==> config.mk <==
export PLATFORM = ihp-sg13g2
export DESIGN_NAME = mult_div_unit
export DESIGN_NICKNAME = d
export VERILOG_FILES = /design/src/rtl/mdu_pkg.sv /design/src/rtl/mdu_step.sv /design/src/rtl/mult_div_unit.sv
export SDC_FILE = /design/constraint.sdc
export NUM_CORES = 1
export LEC_CHECK = 0
export CAP_MARGIN = 30
export CORE_MARGIN = 25
export CORE_UTILIZATION = 58
export CTS_BUF_LIST = sg13g2_buf_4 sg13g2_buf_8
export DETAILED_ROUTE_END_ITERATION = 8
export DONT_BUFFER_PORTS = 1
export GPL_TIMING_DRIVEN = 0
export PLACE_DENSITY_LB_ADDON = 0.2
export SLEW_MARGIN = 20
export SYNTH_ARGS = -nofsm -noshare
export SYNTH_HDL_FRONTEND = slang
export SYNTH_SLANG_ARGS = --single-unit
export TNS_END_PERCENT = 1
==> constraint.sdc <==
create_clock -name Clk -period 3.35 [get_ports Clk]
set_clock_uncertainty 0.15 [all_clocks]
set_input_delay 0.67 -clock Clk [delete_from_list [all_inputs] [get_ports Clk]]
set_output_delay 0.67 -clock Clk [all_outputs]
set_load 0.05 [all_outputs]
==> src/rtl/mdu_pkg.sv <==
// Shared types and op-decode helpers for the multiply/divide unit.
package mdu_pkg;

  typedef enum logic [1:0] {
    MULT  = 2'b00,
    MULTU = 2'b01,
    DIV   = 2'b10,
    DIVU  = 2'b11
  } mdu_op_t;

  typedef enum logic [2:0] {
    IDLE = 3'd0,
    PREP = 3'd1,
    RUN  = 3'd2,
    FIX  = 3'd3,
    DONE = 3'd4
  } mdu_state_t;

  function automatic logic is_div(input mdu_op_t op);
    return (op == DIV) || (op == DIVU);
  endfunction

  function automatic logic is_signed(input mdu_op_t op);
    return (op == MULT) || (op == DIV);
  endfunction

endpackage

==> src/rtl/mdu_step.sv <==
// One radix-2 iteration on unsigned magnitudes.
// Multiply: {acc,q} holds the partial product, q[0] is the current multiplier bit.
// Divide:   acc is the partial remainder, q shifts the dividend out and the quotient in.
module mdu_step #(
  parameter int WIDTH = 32
) (
  input  logic             is_div,
  input  logic [WIDTH-1:0] acc_i,
  input  logic [WIDTH-1:0] q_i,
  input  logic [WIDTH-1:0] m_i,
  output logic [WIDTH-1:0] acc_o,
  output logic [WIDTH-1:0] q_o
);

  logic [WIDTH:0]   sum;
  logic [WIDTH:0]   rem_sh;
  logic             rem_ge;
  logic [WIDTH-1:0] rem_sub;

  // Shift-add and restoring shift-subtract, selected by is_div
  always_comb begin
    sum     = {1'b0, acc_i} + {1'b0, (q_i[0] ? m_i : '0)};
    rem_sh  = {acc_i, q_i[WIDTH-1]};
    rem_ge  = (rem_sh >= {1'b0, m_i});
    // When rem_ge holds the true difference is below the divisor, so it fits in WIDTH bits
    rem_sub = rem_sh[WIDTH-1:0] - m_i;
    acc_o   = sum[WIDTH:1];
    q_o     = {sum[0], q_i[WIDTH-1:1]};
    if (is_div) begin
      if (rem_ge) begin
        acc_o = rem_sub;
        q_o   = {q_i[WIDTH-2:0], 1'b1};
      end else begin
        acc_o = rem_sh[WIDTH-1:0];
        q_o   = {q_i[WIDTH-2:0], 1'b0};
      end
    end
  end

endmodule

==> src/rtl/mult_div_unit.sv <==
// Sequential multiply/divide unit with architectural HI/LO registers.
//
// state | meaning
// ------+-----------------------------------------------------------
// IDLE  | waiting for start
// PREP  | take operand magnitudes, record result signs, trap div-by-0
// RUN   | WIDTH radix-2 iterations, one per cycle
// FIX   | apply result signs, write hi/lo on the edge into DONE
// DONE  | one-cycle done pulse; a new start may be accepted here
module mult_div_unit
  import mdu_pkg::*;
#(
  parameter int WIDTH = 32
) (
  input  logic             Clk,
  input  logic             reset,
  input  logic             start,
  input  logic [1:0]       op,
  input  logic [WIDTH-1:0] oper_A,
  input  logic [WIDTH-1:0] oper_B,
  input  logic             flush,
  output logic             busy,
  output logic             done,
  output logic             div_zero,
  output logic [WIDTH-1:0] hi,
  output logic [WIDTH-1:0] lo
);

  localparam int CNT_W = $clog2(WIDTH) + 1;

  mdu_state_t       state_q, state_d;
  mdu_op_t          op_q, op_d;
  logic [WIDTH-1:0] a_q, a_d;
  logic [WIDTH-1:0] b_q, b_d;
  logic [WIDTH-1:0] m_q, m_d;
  logic [WIDTH-1:0] acc_q, acc_d;
  logic [WIDTH-1:0] q_q, q_d;
  logic [CNT_W-1:0] cnt_q, cnt_d;
  logic             neg_lo_q, neg_lo_d;
  logic             neg_hi_q, neg_hi_d;
  logic             dz_q, dz_d;
  logic [WIDTH-1:0] hi_q, hi_d;
  logic [WIDTH-1:0] lo_q, lo_d;

  logic [WIDTH-1:0]   step_acc;
  logic [WIDTH-1:0]   step_q;
  logic               a_neg, b_neg;
  logic [WIDTH-1:0]   a_mag, b_mag;
  logic [2*WIDTH-1:0] prod_raw, prod_fix;

  mdu_step #(.WIDTH(WIDTH)) u_step (
    .is_div (is_div(op_q)),
    .acc_i  (acc_q),
    .q_i    (q_q),
    .m_i    (m_q),
    .acc_o  (step_acc),
    .q_o    (step_q)
  );

  // Next-state and datapath control
  always_comb begin
    state_d  = state_q;
    op_d     = op_q;
    a_d      = a_q;
    b_d      = b_q;
    m_d      = m_q;
    acc_d    = acc_q;
    q_d      = q_q;
    cnt_d    = cnt_q;
    neg_lo_d = neg_lo_q;
    neg_hi_d = neg_hi_q;
    dz_d     = dz_q;
    hi_d     = hi_q;
    lo_d     = lo_q;

    a_neg    = is_signed(op_q) && a_q[WIDTH-1];
    b_neg    = is_signed(op_q) && b_q[WIDTH-1];
    a_mag    = a_neg ? -a_q : a_q;
    b_mag    = b_neg ? -b_q : b_q;
    prod_raw = {acc_q, q_q};
    prod_fix = neg_lo_q ? -prod_raw : prod_raw;

    unique case (state_q)
      IDLE, DONE: begin
        state_d = IDLE;
        // flush cancels a coinciding start
        if (start && !flush) begin
          op_d    = mdu_op_t'(op);
          a_d     = oper_A;
          b_d     = oper_B;
          dz_d    = 1'b0;
          state_d = PREP;
        end
      end
      PREP: begin
        if (flush) begin
          state_d = IDLE;
        end else if (is_div(op_q) && (b_q == '0)) begin
          dz_d    = 1'b1;
          state_d = DONE;
        end else begin
          q_d      = a_mag;
          m_d      = b_mag;
          acc_d    = '0;
          cnt_d    = CNT_W'(WIDTH);
          neg_lo_d = a_neg ^ b_neg;
          // remainder follows the dividend's sign
          neg_hi_d = a_neg;
          state_d  = RUN;
        end
      end
      RUN: begin
        if (flush) begin
          state_d = IDLE;
        end else begin
          acc_d = step_acc;
          q_d   = step_q;
          cnt_d = cnt_q - CNT_W'(1);
          if (cnt_q == CNT_W'(1)) state_d = FIX;
        end
      end
      FIX: begin
        if (flush) begin
          state_d = IDLE;
        end else begin
          if (is_div(op_q)) begin
            lo_d = neg_lo_q ? -q_q : q_q;
            hi_d = neg_hi_q ? -acc_q : acc_q;
          end else begin
            {hi_d, lo_d} = prod_fix;
          end
          state_d = DONE;
        end
      end
      default: state_d = IDLE;
    endcase
  end

  // State and datapath registers, synchronous active-low reset
  always_ff @(posedge Clk) begin
    if (!reset) begin
      state_q  <= IDLE;
      op_q     <= MULT;
      a_q      <= '0;
      b_q      <= '0;
      m_q      <= '0;
      acc_q    <= '0;
      q_q      <= '0;
      cnt_q    <= '0;
      neg_lo_q <= 1'b0;
      neg_hi_q <= 1'b0;
      dz_q     <= 1'b0;
      hi_q     <= '0;
      lo_q     <= '0;
    end else begin
      state_q  <= state_d;
      op_q     <= op_d;
      a_q      <= a_d;
      b_q      <= b_d;
      m_q      <= m_d;
      acc_q    <= acc_d;
      q_q      <= q_d;
      cnt_q    <= cnt_d;
      neg_lo_q <= neg_lo_d;
      neg_hi_q <= neg_hi_d;
      dz_q     <= dz_d;
      hi_q     <= hi_d;
      lo_q     <= lo_d;
    end
  end

  // Status outputs decoded from state
  always_comb begin
    busy     = (state_q == PREP) || (state_q == RUN) || (state_q == FIX);
    done     = (state_q == DONE);
    div_zero = (state_q == DONE) && dz_q;
    hi       = hi_q;
    lo       = lo_q;
  end

endmodule

==> run_results.csv, run 1 <==
group,metric,value,unit
run_status,status,"completed",
clock_network,cts_tree,"done",
critical_path,cp_max_fo,8,
critical_path,endpoint_kind,"register",
critical_path,crit_top_cell,"buf_4",
clock_network,ctsRootBufferMaster,"buf_8",
clock_network,cts_buffers,40,
sta,fmax,0.309,GHz
drt,drt_iter0_markers,2150,
clock_network,cts_sinks,238,
die,nWellTaps,0,
die,core-area,58900,um2
logic_synthesis,synth_largest_area_cell,"dfrbpq_1",
run,drv_cap,0,
logic_synthesis,ys_seq_elements,238,
critical_path,reg2regPathDepth,19,
die,start_util,0.586,
critical_path,worstReg2RegStart,"q_q[0]",
pwr,p_total,6.40,mW
sta,worstMarginPinSlew,0.455,ns
grt,grt_first_pass_wirelength,143000,um
finish,area_delta_synth_final,12.6,%
critical_path,r2r_setup_slack,0.12,ns
hold_path,min_to,"dz_q",
finish,final_util,0.660,
placement,place.gp.congestion,0.547,
hold_path,hold_path.class,"reg -> reg",
sta,finalSetupViolations,0,
placement,port_buffers,0,
sta,grt_setup_unrepaired,"true",
grt,grt-ovfl-total,0,
logic_synthesis,yosysUniqueCellTypes,38,
sta,tns,0,ns
hold_path,hold_path_startpoint,"dz_q",
die,die_w,294,um
critical_path,crit_start,"q_q[0]",
clock_network,htree_levels,3,
sta,drv_fanout,0,
pwr,leakage,1430,nW
grt,grt_pass1_vias,19113,
logic_synthesis,synth.top_cell.area_share,0.338,
logic_synthesis,synth-seq-area-share,0.338,
critical_path,path_cells,"buf_4 -> buf_4 -> buf_4 -> buf_4 -> a21oi_1 -> nor4_1 -> nand4_1 -> or4_1 -> or3_1 -> buf_1 -> and3_1 -> buf_1 -> o21ai_1 -> a22oi_1 -> a21oi_1 -> a221oi_1 -> a221oi_1 -> mux2_1 -> nand3_1",
sta,hold_ws,0.154,ns
drt,drtAntennaViolNets,0,
sta,slew_violations,0,
clock_network,clockBufferDepth,3,
logic_synthesis,synthCells,2593,
drt,wl,97000,um
finish,fill_cells,3085,
grt,gr-usage-all-layers,0.145,
critical_path,worstPathRequired,3.38,ns
logic_synthesis,synth_area_per_cell,13.3,um2
drt,vias,20039,
logic_synthesis,syn-cell-area,34500,um2
clock_network,clkTransAtPathRegs,0.04,ns
die,placementRows,64,
drt,drc_errors,0,
sta,min_period,3.23,ns
drt,wl_per_cell,31.5,um
sta,period_share,0.965,
grt,grt_max_degree,9,
logic_synthesis,yosys_warnings,1,
die,dieArea,86400,um2
die,die_y,294,um
grt,antenna_found_initial,0,
drt,via_per_inst,6.51,
sta,layout_setup_ws,0.119,ns
finish,nNetsFinal,3143,
finish,diodes,0,
critical_path,cpMaxStageDelayCell,"or4_1",
sta,slew_headroom,0.818,
pwr,power.density,165,nW/um2
critical_path,timing.rr.end,"acc_q[30]",
critical_path,arrival,3.26,ns
finish,drive_above_1_share,0.0617,
pwr,peakVddDrop,4500,uV
die,io_pins,137,
critical_path,crit_path_start_kind,"register",
placement,dpl.hpwl,79500,um
placement,place_ws,-0.944,ns
drt,drtPass1Iterations,5,
critical_path,worst_path_largest_cell_delay,0.25,ns
clock_network,clkLatencyLatePin,0.30,ns
hold_path,hold_depth,2,
logic_synthesis,yosys-top-cells-area,"dfrbpq_1 34%, xnor2_1 7.3%, nor2_1 6.5%",
sta,finalHoldViolCount,0,
critical_path,crit_type,"reg -> reg",
[stage by stage]
stage,instances,cell area (um2)
after detailed placement,3007,37500
after global routing,3078,38900
after CTS,3069,38700
after floorplan,2830,36200
final,3078,38900
after global placement,2830,36200
[registers in the layout (all words and copies together) (netlist names), 2 cells and up]
name / flops
acc_q: 32
hi: 32
state_q: 3
op_q: 2
q_q: 32
m_q: 32
b_q: 32
cnt_q: 6
lo: 32
a_q: 32
[kinds of logic after synthesis]
group,after synthesis,synth area share
xor gates and xnor gates,222,0.0934
buffers and inverters,421,0.0971
other,1,0.000210
muxes,85,0.0448
AOI/OAI and AO/OA,576,0.165
and+or+nand+nor,1050,0.261
DFF,238,0.338
[how the worst max path moves through the flow]
| stage | endpoint | depth (start not counted) | slack, ns |
|---|---|---|---|
| finish | acc_q[30] | 19 | 0.12 |
| detailed placement | acc_q[16] | 20 | -0.94 |
| global placement | acc_q[16] | 17 | 0.01 |
| CTS | acc_q[16] | 20 | 0.001 |
| global route | acc_q[30] | 18 | -0.04 |
| floorplan | q_q[30] | 16 | 0.89 |
[critical path: cells and delay by family (launching register included)]
| kind | cells | cell delay (ns) |
|---|---|---|
| buffers and inverters | 6 | 0.71 |
| AO/OA/AOI/OAI | 6 | 0.78 |
| AND/OR/NAND/NOR | 6 | 1.06 |
| multiplexers | 1 | 0.21 |
| flip-flops | 1 | 0.20 |
[synth_stat cells (all sizes together)]
cell type,n
a21oi,239
nand3,56
nor3,72
mux2,85
tiehi,1
or2,40
o21ai,215
a21o,24
buf,343
nand2,233
a22oi,41
nor4,40
xor2,48
inv,78
or3,17
nand4,30
xnor2,174
nand2b,67
a221oi,57
and4,4
nor2,313
dfrbpq,238
nor2b,40
and3,15
and2,100
or4,15
nand3b,8
[cells in the final DEF, fill, tap and decap left out, types with 3 or more instances in the layout]
| master | instances |
|---|---|
| buf_1 | 420 |
| nor2_1 | 309 |
| tiehi | 238 |
| dfrbpq_1 | 237 |
| a21oi_1 | 236 |
| nand2_1 | 232 |
| o21ai_1 | 215 |
| xnor2_1 | 174 |
| and2_1 | 100 |
| buf_2 | 88 |
| mux2_1 | 84 |
| inv_1 | 82 |
| nor3_1 | 72 |
| nand2b_1 | 67 |
| a221oi_1 | 57 |
| nand3_1 | 56 |
| buf_8 | 52 |
| xor2_1 | 48 |
| a22oi_1 | 41 |
| nor2b_1 | 40 |
| or2_1 | 39 |
| nand4_1 | 30 |
| nor4_1 | 29 |
| buf_4 | 24 |
| a21o_1 | 24 |
| or3_1 | 16 |
| or4_1 | 15 |
| and3_1 | 15 |
| nor4_2 | 11 |
| nand3b_1 | 8 |
| and4_1 | 4 |
| nor2_2 | 4 |
| a21oi_2 | 3 |
[layout make-up]
type                    count  area [um2]  share of cell area
tie cells                 238        1730              0.0445
multi-input cells        1933       19500               0.503
inverters                  78         425              0.0109
clock buffers              41         967              0.0249
plain buffers             343        2940              0.0757
flip-flops and latches    238       11700               0.300
clock inverters             6        39.9             0.00103
repair buffers            201        1560              0.0401
[power breakdown]
group | total (mW) | internal [mW] | switching, mW
combinational | 0.755 | 0.293 | 0.462
sequential | 3.93 | 3.91 | 0.0205
clock | 1.71 | 0.912 | 0.799
total | 6.40 | 5.11 | 1.28
[layer usage]
| metal | wire [um] | vias up | part of all wire | track usage |
|---|---|---|---|---|
| Metal1 | - | 9571 | - | - |
| Metal2 | 41500 | 9108 | 0.43 | 0.330 |
| Metal3 | 44700 | 1294 | 0.46 | 0.241 |
| Metal4 | 10100 | 66 | 0.10 | 0.0194 |
| Metal5 | 605 | - | 0.0062 | 0.00137 |
[repair_timing]
item | 4_1_cts | 5_1_grt
cloned | 0 | 0
pin swaps | 3 | 9
setup buffers | 15 | 9
gates resized for setup | 20 | 21
hold buffers | 0 | 0
endpoints found under the setup margin | 72 | 66
Power figures use the tool's default switching activity.
==> run 2: changes to the inputs <==
--- a/config.mk
+++ b/config.mk
@@ -13,6 +13,7 @@
 export DONT_BUFFER_PORTS = 1
 export GPL_TIMING_DRIVEN = 0
 export PLACE_DENSITY_LB_ADDON = 0.2
+export SETUP_SLACK_MARGIN = 0.2
 export SLEW_MARGIN = 20
 export SYNTH_ARGS = -nofsm -noshare
 export SYNTH_HDL_FRONTEND = slang
==> run 2 against run 1 <==
- clock power barely moved
- power rose by 0.34%
- sequential power barely moved
- non-clock buffer count rose by 17
- design area rose by 0.89%
- combinational power rose by 2.9%
- via count rose by 0.83%
- register-to-register slack improved by 0.12 ns
- global-route usage barely moved
- sequential share of layout area fell by 0.26 points
- maximum frequency rose by 3.7%
- largest power group unchanged
==> run_results.csv, run 2 (synthesis results as in run 1) <==
group,metric,value,unit
run_status,status,"completed",
sta,slew_violations,0,
finish,drive_above_1_share,0.0704,
pwr,leakage,1410,nW
drt,dr_wl_metal3,44800,um
die,nWellTaps,0,
die,placementRows,64,
grt,antenna_found_initial,0,
die,core-area,58900,um2
drt,drt_iter0_markers,2035,
placement,port_buffers,0,
pwr,peakVddDrop,4610,uV
critical_path,crit_top_cell,"buf_1",
critical_path,cpMaxStageDelayCell,"a221oi_1",
drt,drtAntennaViolNets,0,
critical_path,cp_top_family,"buffers and inverters",
finish,nNetsFinal,3160,
die,dieArea,86400,um2
finish,layout_common_cells,"418 x buf_1, 309 x nor2_1, 238 x tiehi",
drt,dr_wl_metal4,10500,um
critical_path,crit_type,"reg -> reg",
critical_path,path_depth,28,
drt,vias,20206,
sta,worstMarginPinSlew,0.455,ns
drt,wl,97500,um
clock_network,htree_levels,3,
critical_path,arrival,3.14,ns
sta,drv_fanout,0,
drt,wl_per_cell,31.5,um
grt,gr-usage-all-layers,0.146,
clock_network,clockBufferDepth,3,
critical_path,crit_path_start_kind,"register",
placement,place.gp.congestion,0.547,
sta,period_share,0.930,
critical_path,crit_buf_inv,19,
grt,grt-ovfl-total,0,
finish,final_cells,3095,
critical_path,endpoint_kind,"register",
placement,dp.cells,3007,
sta,hold_ws,0.151,ns
drt,drc_errors,0,
sta,finalSetupViolations,0,
sta,finalHoldViolCount,0,
sta,grt_setup_unrepaired,"true",
finish,mostFrequentLayoutCell,"buf_1",
sta,layout_setup_ws,0.234,ns
finish,final_util,0.666,
sta,min_period,3.12,ns
die,io_pins,137,
die,die_y,294,um
hold_path,hold_path.class,"reg -> reg",
sta,fmax,0.321,GHz
pwr,power.density,164,nW/um2
critical_path,reg2regPathDepth,28,
grt,grt_max_degree,9,
clock_network,clkLatencyLatePin,0.30,ns
clock_network,cts_sinks,238,
placement,dpl.hpwl,79500,um
clock_network,clkTransAtPathRegs,0.04,ns
clock_network,ctsRootBufferMaster,"buf_8",
sta,slew_headroom,0.819,
die,die_w,294,um
run,drv_cap,0,
drt,via_per_inst,6.53,
critical_path,cp_max_fo,8,
drt,metal2_length,41600,um
critical_path,worst_path_largest_cell_delay,0.27,ns
placement,place_ws,-0.944,ns
finish,area_delta_synth_final,13.6,%
finish,diodes,0,
die,start_util,0.586,
grt,grt_pass1_vias,19147,
hold_path,hold_depth,2,
clock_network,cts_buffers,40,
clock_network,cts_tree,"done",
grt,grt_first_pass_wirelength,143000,um
drt,drtPass1Iterations,5,
critical_path,worstPathRequired,3.37,ns
## run 2: timing repair
action                     CTS  global route
setup buffers               22            19
setup endpoints to repair   93            86
hold buffers                 0             0
resized for setup           31            50
pin swaps                    6            20
## run 2: routing by layer
| layer | up-vias | GRT usage | part of all wire |
|---|---|---|---|
| Metal5 | - | 0.00137 | 0.0069 |
| Metal4 | 68 | 0.0192 | 0.11 |
| Metal3 | 1330 | 0.241 | 0.46 |
| Metal2 | 9203 | 0.331 | 0.43 |
| Metal1 | 9605 | - | - |
## run 2: final cells by class
type / count / area, um2
buffer: 343 / 2960
clock buffer: 41 / 967
clock inverter: 6 / 39.9
fill: 3068 / 19700
inverter: 78 / 426
multi-input combinational: 1933 / 19600
sequential: 238 / 11700
tie: 238 / 1730
timing repair buffer: 218 / 1820
## run 2: final timing paths
kind / startpoint / endpoint / slack [ns]
setup / recovery: acc_q[4] / acc_q[23] / 0.23
hold / removal: dz_q / dz_q / 0.15
setup reg to reg: acc_q[4] / acc_q[23] / 0.23
hold reg to reg: dz_q / dz_q / 0.15
## run 2: through the flow
stage / cell area, um2 / TNS (ns) / total power [mW]
floorplan: 36200 / 0 / 4.49
global placement: 36200 / 0 / 4.64
detailed placement: 37500 / -15.36 / 4.69
CTS: 38800 / 0 / 6.36
global route: 39200 / 0 / 6.59
finish: 39200 / 0 / 6.42
## run 2: worst min-delay path: stages, from the launching register on
cell	delay, ns
dfrbpq_1	0.18
inv_1	0.04
a21oi_1	0.05
## run 2: power breakdown
group / switching [mW] / internal, mW / total [mW]
clock: 0.799 / 0.912 / 1.71
sequential: 0.0207 / 3.91 / 3.93
combinational: 0.468 / 0.308 / 0.777
==> run 3: changes to the inputs <==
==> constraint.sdc (replaced) <==
create_clock -name Clk -period 3.45 [get_ports Clk]
set_clock_uncertainty 0.15 [all_clocks]
set_input_delay 0.69 -clock Clk [delete_from_list [all_inputs] [get_ports Clk]]
set_output_delay 0.69 -clock Clk [all_outputs]
set_load 0.05 [all_outputs]
==> run 3 against run 2 <==
- worst setup slack got worse by 0.0071 ns
- non-clock buffer count decreased by 13
- design area decreased by 0.61%
- critical endpoint is now acc_q[22]
==> run_results.csv, run 3 (synthesis results as in run 1) <==
group,metric,value,unit
grt,gr-usage-all-layers,0.146,
die,core-area,58900,um2
clock_network,clkLatencyLatePin,0.30,ns
finish,area_delta_synth_final,12.9,%
finish,final_cells,3082,
grt,grt_max_degree,9,
placement,place.gp.congestion,0.547,
finish,nNetsFinal,3147,
die,die_w,294,um
sta,worstMarginPinSlew,0.455,ns
pwr,power.density,160,nW/um2
critical_path,endpoint_kind,"register",
clock_network,htree_levels,3,
die,die_y,294,um
drt,drt_iter0_markers,1997,
critical_path,arrival,3.26,ns
sta,fmax,0.310,GHz
die,io_pins,137,
finish,mostFrequentLayoutCell,"buf_1",
drt,vias,20165,
finish,layout_common_cells,"420 x buf_1, 309 x nor2_1, 238 x tiehi",
grt,antenna_found_initial,0,
sta,slew_violations,0,
drt,drtPass1Iterations,7,
sta,drv_fanout,0,
sta,min_period,3.22,ns
die,start_util,0.586,
critical_path,crit_path_start_kind,"register",
die,dieArea,86400,um2
die,nWellTaps,0,
clock_network,cts_tree,"done",
critical_path,worstPathRequired,3.48,ns
die,placementRows,64,
clock_network,clkTransAtPathRegs,0.03,ns
placement,dpl.hpwl,79500,um
drt,via_per_inst,6.54,
clock_network,ctsRootBufferMaster,"buf_8",
clock_network,clockBufferDepth,3,
drt,wl,97000,um
placement,dp.cells,3007,
grt,grt_pass1_vias,19142,
sta,grt_setup_unrepaired,"true",
sta,hold_ws,0.153,ns
pwr,p_total,6.22,mW
sta,finalSetupViolations,0,
run_status,status,"completed",
drt,wl_per_cell,31.5,um
drt,drtAntennaViolNets,0,
placement,port_buffers,0,
hold_path,hold_path.class,"reg -> reg",
grt,grt_first_pass_wirelength,143000,um
critical_path,crit_type,"reg -> reg",
critical_path,cp_max_fo,8,
sta,slew_headroom,0.818,
sta,period_share,0.934,
clock_network,cts_sinks,238,
run,drv_cap,0,
pwr,peakVddDrop,4350,uV
finish,drive_above_1_share,0.0639,
finish,fill_cells,3079,
pwr,leakage,1420,nW
drt,drc_errors,0,
grt,grt-ovfl-total,0,
finish,diodes,0,
clock_network,cts_buffers,40,
sta,finalHoldViolCount,0,
## run 3: cell types whose count changed in the layout (fill, tap and decap cells not counted), sizes merged
| cell | change |
|---|---|
| buf | -13 |
## run 3: worst paths after layout
| kind | start | end | slack [ns] | depth (start not counted) |
|---|---|---|---|---|
| max | m_q[5] | acc_q[22] | 0.23 | 20 |
| min | dz_q | dz_q | 0.15 | 2 |
| max reg2reg | m_q[5] | acc_q[22] | 0.23 | 20 |
| min reg2reg | dz_q | dz_q | 0.15 | 2 |
## run 3: layout make-up
| class | instances | area (um2) | area share |
|---|---|---|---|
| Inverter | 78 | 426 | 0.0109 |
| Clock buffer | 41 | 967 | 0.0248 |
| Multi-Input combinational cell | 1933 | 19600 | 0.502 |
| Timing Repair Buffer | 205 | 1640 | 0.0421 |
| Buffer | 343 | 2950 | 0.0756 |
| Sequential cell | 238 | 11700 | 0.299 |
| Tie cell | 238 | 1730 | 0.0443 |
| Clock inverter | 6 | 39.9 | 0.00102 |
## run 3: per-stage QoR
step	cell area (um2)	TNS [ns]	util	setup WS, ns
after floorplan	36200	0	-	0.991
after CTS	38800	0	0.659	0.168
after global placement	36200	0	0.615	0.115
after global routing	39000	0	0.662	0.143
after detailed placement	37500	-10.23	0.637	-0.844
final	39000	0	0.662	0.227
## run 3: report_power, final
group	switching, mW	internal, mW
Clock	0.776	0.885
Sequential	0.0200	3.80
Combinational	0.449	0.287
## run 3: what timing repair did
item,4_1_cts,5_1_grt
hold buffers,0,0
endpoints found under the setup margin,80,73
pin swaps,5,9
gates resized for setup,24,28
setup buffers,20,8
## run 3: metal layers
layer   wire length [um]  global-route usage  vias to the layer above
Metal2             40700               0.331                     9129
Metal1                 -                   -                     9585
Metal3             44500               0.241                     1385
Metal4             10900              0.0189                       66
Metal5               866             0.00137                        -
## run 3: critical path, stage by stage (launching register included)
cell	delay, ns
dfrbpq_1	0.17
buf_2	0.10
buf_2	0.15
nand2b_1	0.13
a21o_1	0.15
nor4_1	0.22
or4_1	0.14
buf_2	0.10
a21oi_1	0.06
buf_2	0.13
a21oi_1	0.18
o21ai_1	0.14
buf_1	0.13
a21oi_2	0.11
buf_2	0.15
buf_2	0.18
o21ai_1	0.10
xnor2_1	0.11
mux2_1	0.13
o21ai_1	0.22
and2_1	0.14
